===== config.mk =====
export PLATFORM = asap7
export DESIGN_NAME = mem_arbiter
export DESIGN_NICKNAME = d
export VERILOG_FILES = /design/src/rtl/mem_arbiter.sv
export SDC_FILE = /design/constraint.sdc
export NUM_CORES = 1
export LEC_CHECK = 0
export BUFFER_PORTS_ARGS = -buffer_cell BUFx4_ASAP7_75t_R
export CELL_PAD_IN_SITES_DETAIL_PLACEMENT = 1
export CELL_PAD_IN_SITES_GLOBAL_PLACEMENT = 1
export CORE_AREA = 2 2 14.1 14.3
export CORNER = WC
export CTS_CLUSTER_SIZE = 14
export DETAILED_ROUTE_END_ITERATION = 6
export DIE_AREA = 0 0 16.1 16.3
export PLACE_DENSITY_LB_ADDON = 0.1
export SLEW_MARGIN = 20
export SYNTH_ARGS = -nofsm -noshare
export SYNTH_HDL_FRONTEND = slang
export SYNTH_SLANG_ARGS = --single-unit
export TNS_END_PERCENT = 30

===== constraint.sdc =====
# times in ps, capacitances in fF
create_clock -name Clk -period 300 [get_ports Clk]
set_input_delay 60 -clock Clk [delete_from_list [all_inputs] [get_ports Clk]]
set_output_delay 60 -clock Clk [all_outputs]
set_load 5 [all_outputs]

===== src/rtl/mem_arbiter.sv =====
// Two-requester (CPU, DMA) arbiter in front of a single-port shared memory.
// Optional macro ARB_ROUND_ROBIN_EN: ties alternate between requesters instead of always going to the CPU.
module mem_arbiter #(
    parameter int unsigned DataWidth    = 16,
    parameter int unsigned AddrWidth    = 8,
    parameter int unsigned AccessCycles = 1
) (
    input  logic                 Clk,
    input  logic                 Reset,
    input  logic                 cpu_req,
    input  logic                 cpu_wr,
    input  logic [AddrWidth-1:0] cpu_addr,
    input  logic [DataWidth-1:0] cpu_wdata,
    output logic                 cpu_ack,
    output logic [DataWidth-1:0] cpu_rdata,
    input  logic                 dma_req,
    input  logic                 dma_wr,
    input  logic [AddrWidth-1:0] dma_addr,
    input  logic [DataWidth-1:0] dma_wdata,
    output logic                 dma_ack,
    output logic [DataWidth-1:0] dma_rdata,
    output logic [AddrWidth-1:0] mem_addr,
    output logic [DataWidth-1:0] mem_wdata,
    output logic                 mem_wr,
    input  logic [DataWidth-1:0] mem_rdata,
    output logic                 busy
);

    typedef enum logic [1:0] {
        S_Idle = 2'd0,
        S_Cpu  = 2'd1,
        S_Dma  = 2'd2
    } state_e;

    localparam logic [3:0] CntLoad = 4'(AccessCycles - 1);

    state_e               state_q, state_d;
    logic [3:0]           cnt_q, cnt_d;
    logic                 wr_q, wr_d;
    logic [AddrWidth-1:0] addr_q, addr_d;
    logic [DataWidth-1:0] wdata_q, wdata_d;
    logic                 cpu_ack_q, cpu_ack_d;
    logic                 dma_ack_q, dma_ack_d;
    logic [DataWidth-1:0] cpu_rdata_q, cpu_rdata_d;
    logic [DataWidth-1:0] dma_rdata_q, dma_rdata_d;
    logic                 grant_cpu;

`ifdef ARB_ROUND_ROBIN_EN
    logic last_dma_q, last_dma_d;

    // On a tie the CPU wins only if the DMA was the last one served.
    assign grant_cpu = cpu_req && (!dma_req || last_dma_q);
`else
    assign grant_cpu = cpu_req;
`endif

    always_comb begin
        // NOTE: every _d takes its hold value first so no path through this block infers a latch.
        state_d     = state_q;
        cnt_d       = cnt_q;
        wr_d        = wr_q;
        addr_d      = addr_q;
        wdata_d     = wdata_q;
        cpu_ack_d   = 1'b0;
        dma_ack_d   = 1'b0;
        cpu_rdata_d = cpu_rdata_q;
        dma_rdata_d = dma_rdata_q;
`ifdef ARB_ROUND_ROBIN_EN
        last_dma_d  = last_dma_q;
`endif
        case (state_q)
            S_Idle: begin
                if (grant_cpu) begin
                    state_d = S_Cpu;
                    cnt_d   = CntLoad;
                    wr_d    = cpu_wr;
                    addr_d  = cpu_addr;
                    wdata_d = cpu_wdata;
`ifdef ARB_ROUND_ROBIN_EN
                    last_dma_d = 1'b0;
`endif
                end else if (dma_req) begin
                    state_d = S_Dma;
                    cnt_d   = CntLoad;
                    wr_d    = dma_wr;
                    addr_d  = dma_addr;
                    wdata_d = dma_wdata;
`ifdef ARB_ROUND_ROBIN_EN
                    last_dma_d = 1'b1;
`endif
                end
            end
            S_Cpu, S_Dma: begin
                // Last access cycle: ack and read data are registered so they appear with the return to idle.
                if (cnt_q == 4'd0) begin
                    state_d = S_Idle;
                    if (state_q == S_Cpu) begin
                        cpu_ack_d = 1'b1;
                        if (!wr_q) cpu_rdata_d = mem_rdata;
                    end else begin
                        dma_ack_d = 1'b1;
                        if (!wr_q) dma_rdata_d = mem_rdata;
                    end
                end else begin
                    cnt_d = cnt_q - 4'd1;
                end
            end
            default: state_d = S_Idle;
        endcase
    end

    always_ff @(posedge Clk) begin
        if (Reset) begin
            state_q     <= S_Idle;
            cnt_q       <= 4'd0;
            wr_q        <= 1'b0;
            addr_q      <= '0;
            wdata_q     <= '0;
            cpu_ack_q   <= 1'b0;
            dma_ack_q   <= 1'b0;
            cpu_rdata_q <= '0;
            dma_rdata_q <= '0;
`ifdef ARB_ROUND_ROBIN_EN
            last_dma_q  <= 1'b1;
`endif
        end else begin
            // NOTE: non-blocking so every register samples the pre-edge value of every other one.
            state_q     <= state_d;
            cnt_q       <= cnt_d;
            wr_q        <= wr_d;
            addr_q      <= addr_d;
            wdata_q     <= wdata_d;
            cpu_ack_q   <= cpu_ack_d;
            dma_ack_q   <= dma_ack_d;
            cpu_rdata_q <= cpu_rdata_d;
            dma_rdata_q <= dma_rdata_d;
`ifdef ARB_ROUND_ROBIN_EN
            last_dma_q  <= last_dma_d;
`endif
        end
    end

    // The latched address/data only change on a grant, so they also hold the last values while idle.
    assign busy      = (state_q != S_Idle);
    assign mem_wr    = busy && wr_q;
    assign mem_addr  = addr_q;
    assign mem_wdata = wdata_q;
    assign cpu_ack   = cpu_ack_q;
    assign dma_ack   = dma_ack_q;
    assign cpu_rdata = cpu_rdata_q;
    assign dma_rdata = dma_rdata_q;

endmodule


==> summary.md <==
| Metric | Value |
|---|---|
| Syn Inst Count | 401 |
| First-pass GRT wire length | 2.09 mm |
| M2 WL | 504 um |
| Final RePlAce weighted congestion | 0.538 |
| Failing checks | negative setup slack |
| Die width | 16.1 um |
| Worst Tran Pin Value | 137 ps |
| Clk_skew | 5.79 ps |
| Starting density of the core | 36.2% |
| HP Class | in2reg |
| Clock transition at path regs | 32 ps |
| Required @ worst endpoint | 371 ps |
| Clock latency at the later pin of the worst-skew pair | 91 ps |
| Area of the mapped netlist | 51.8 sq um |
| Total grt overflow | 0 |
| Setup crit end kind | flop |
| Final hold violations | 0 |
| I/O pin cnt | 130 |
| Die ar. | 262 sq um |
| # setup viols final | 72 |
| Total Routed Length | 1.35 mm |
| Post-route cell area | 72.8 sq um |
| Final setup margin | -70.0 ps |
| Synthesis-stage register bit count | 65 |
| Pwr dens | 9530 nW/um^2 |
| IO Port Bufs | 129 |
| Unrepaired setup endpoints after global routing | yes |
| FF+latch area | 19.0 sq um |
| Crit path cell chain | BUFx6f, BUFx6f, BUFx4f, XOR2x2, BUFx6f, NOR3x1, OA31x2 |
| Status | complete, but fails checks |
| M4 wire len | 135 um |
| Fmax | 2700 MHz |
| CTS Buf Count | 9 |
| Register area share after synthesis | 36.6% |
| Area of the multi-input gates | 22.9 sq um |
| Peak supply drop | 4.26 mV |
| Dpl hpwl | 1.02 mm |
| Fin. max-slew vios | 0 |
| Fillers | 970 |
| Finished Layout Cells | 631 |
| Via count | 3882 |
| Drt pass-1 iters | 3 |
| Gr usage total | 6.33% |
| Max_cap viols | 0 |
| Routed wl M3 | 611 um |
| Detail-routed net length per standard cell | 2.14 um |
| Core ar. | 143 sq um |
| Max-slew headroom | 57.3% |
| CP max FO | 6 |
| CTS tree | done |
| Min Hold Slack | 42.6 ps |
| Pin count of the biggest net entering global routing | 35 |
| Total power | 0.000694 W |
| Crit path kind | reg2reg |
| Final nets | 608 |
| Cell family with most CP delay | buffers and inverters |
| Std-Cell Rows | 44 |
| Tmin final | 370 ps |
| Placed cell count | 594 |
| Final period util | 123% |
| Vias per inst | 6.15 |
| Cell repeated most along the worst path | BUFx6f |
| H-tree depth | 3 |
| Post-Place Worst Slack | -27.8 ps |
| Arrival time worst endpoint | 441 ps |
| Leakage power | 1120 nW |
| CTS Buffer Depth | 2 |
| Antenna diodes | 0 |
| Startpoint types | flop |
| Clock sink count | 65 |
| Top layer reached by signal wires | M5 |
| Detailed Route Iter0 Violations | 87 |
| WP buf/inv | 4 |
| Area grow syn2layout | 40.5% |
| Max stage delay on crit path | 98 ps |
| DRC errors left | 0 |
| Routed Antenna Nets | 0 |
| Max stage delay cell, worst path | DFFHQNx2 |
| Count of warnings emitted by yosys | 1 |
| Netlist cell types | 24 |
| Post-Syn Nets | 471 |
| Fraction of layout cells with a size suffix above 1 | 56.4% |
| Number of global-route vias before repair | 3961 |
| Height of the die | 16.3 um |
| Dpl cell area | 64.5 sq um |
| Avg Inst Size Synth | 0.129 sq um |
| CTS root buffer | BUFx4 |
## worst register-to-register path, stage delays in order, from the launching register on
cell      delay [ps]
DFFHQNx2          98
BUFx6f            37
BUFx6f            28
BUFx4f            35
XOR2x2            55
BUFx6f            33
NOR3x1            22
OA31x2            44
## repair_timing
action                     4_1_cts  5_1_grt
hold buffers                     0        0
cloned                           5        0
setup buffers                   15        1
pin swaps                        7        6
resized for setup              118       53
setup endpoints to repair      119      125
## path summary, 6_finish.rpt
| kind | end | startpoint | cells past startpoint | slack (ps) |
|---|---|---|---|---|
| worst max-delay path | cnt_q[2]$_SDFFE_PP0P_ | state_q[0]$_SDFFE_PP0P_ | 7 | -70 |
| worst min-delay path | wr_q$_SDFFE_PP0P_ | cpu_wr | 4 | 43 |
| worst max register to register | cnt_q[2]$_SDFFE_PP0P_ | state_q[0]$_SDFFE_PP0P_ | 7 | -70 |
| worst min register to register | dma_rdata[6]$_SDFFE_PP0P_ | dma_rdata[6]$_SDFFE_PP0P_ | 1 | 85 |
## cells by family (layout without fill, tap and decap cells)
logic type | Yosys count | after routing | synth area share [%]
AO/OA/AOI/OAI | 91 | 91 | 23.2
AND/OR/NAND/NOR | 104 | 104 | 20.2
flip-flops | 65 | 65 | 36.6
XOR/XNOR | 2 | 2 | 0.619
buffers and inverters | 139 | 281 | 19.4
## registers in the layout, summed over array words and instances (netlist names)
name       count
mem_addr       8
dma_rdata     16
dma_ack        1
wr_q           1
cpu_ack        1
mem_wdata     16
cnt_q          4
state_q        2
cpu_rdata     16
## power by group
group	total (W)	internal [W]	leakage, nW	switching (W)
logic	0.000258	0.000137	897	0.000120
registers	0.000245	0.000234	177	0.0000107
clock network	0.000191	0.000117	44.7	0.0000734
## cell usage after synthesis, drive strengths merged
cell / instances / area (sq um)
OR3: 2 / 0.175
XNOR2: 1 / 0.160
OA211: 29 / 3.38
OR2: 24 / 2.10
AND3: 3 / 0.262
OA31: 2 / 0.437
DFFHQN: 65 / 19.0
XOR2: 1 / 0.160
AOI211: 33 / 5.77
BUF: 56 / 6.42
NAND3: 2 / 0.583
NOR2: 1 / 0.0875
NOR3: 3 / 0.481
AOI21: 2 / 0.233
AND5: 1 / 0.292
NAND2: 6 / 0.525
AND4: 37 / 3.78
INV: 83 / 3.63
AO21: 25 / 2.20
AND2: 25 / 2.19
## stage by stage
stage               util [%]  setup TNS (ps)
finish                  50.9           -2021
detailed placement      45.1            -717
floorplan                  -           -1743
global placement        45.1            -561
CTS                     49.9           -2295
global route            50.9           -3064
## layer usage
| layer | vias up | track usage [%] |
|---|---|---|
| M1 | 1581 | - |
| M2 | 1997 | 12.4 |
| M3 | 213 | 11.9 |
| M4 | 91 | 3.96 |
| M5 | 0 | 2.87 |
| M6 | 0 | 0 |
| M7 | - | 0 |
## layout make-up
type | count | share of cell area [%]
Timing Repair Buffer | 182 | 30.3
Inverter | 83 | 5.41
Clock buffer | 15 | 3.14
Tap cell | 88 | 3.52
Multi-Input combinational cell | 197 | 31.4
Sequential cell | 65 | 26.1
Clock inverter | 1 | 0.100
## placed cells by master (no fill, tap or decap), types with 3 or more instances in the layout
master / instances
BUFx6f: 82
BUFx4: 78
INVx1: 65
DFFHQNx1: 63
AND4x1: 36
AOI211x1: 33
OA211x2: 29
AND2x2: 25
AO21x1: 24
OR2x2: 24
BUFx2: 18
INVx2: 16
BUFx3: 6
NAND2x1: 5
BUFx10: 4
BUFx4f: 4
NOR3x1: 3
AND3x1: 3
BUFx12f: 3
Power figures use the tool's default switching activity.
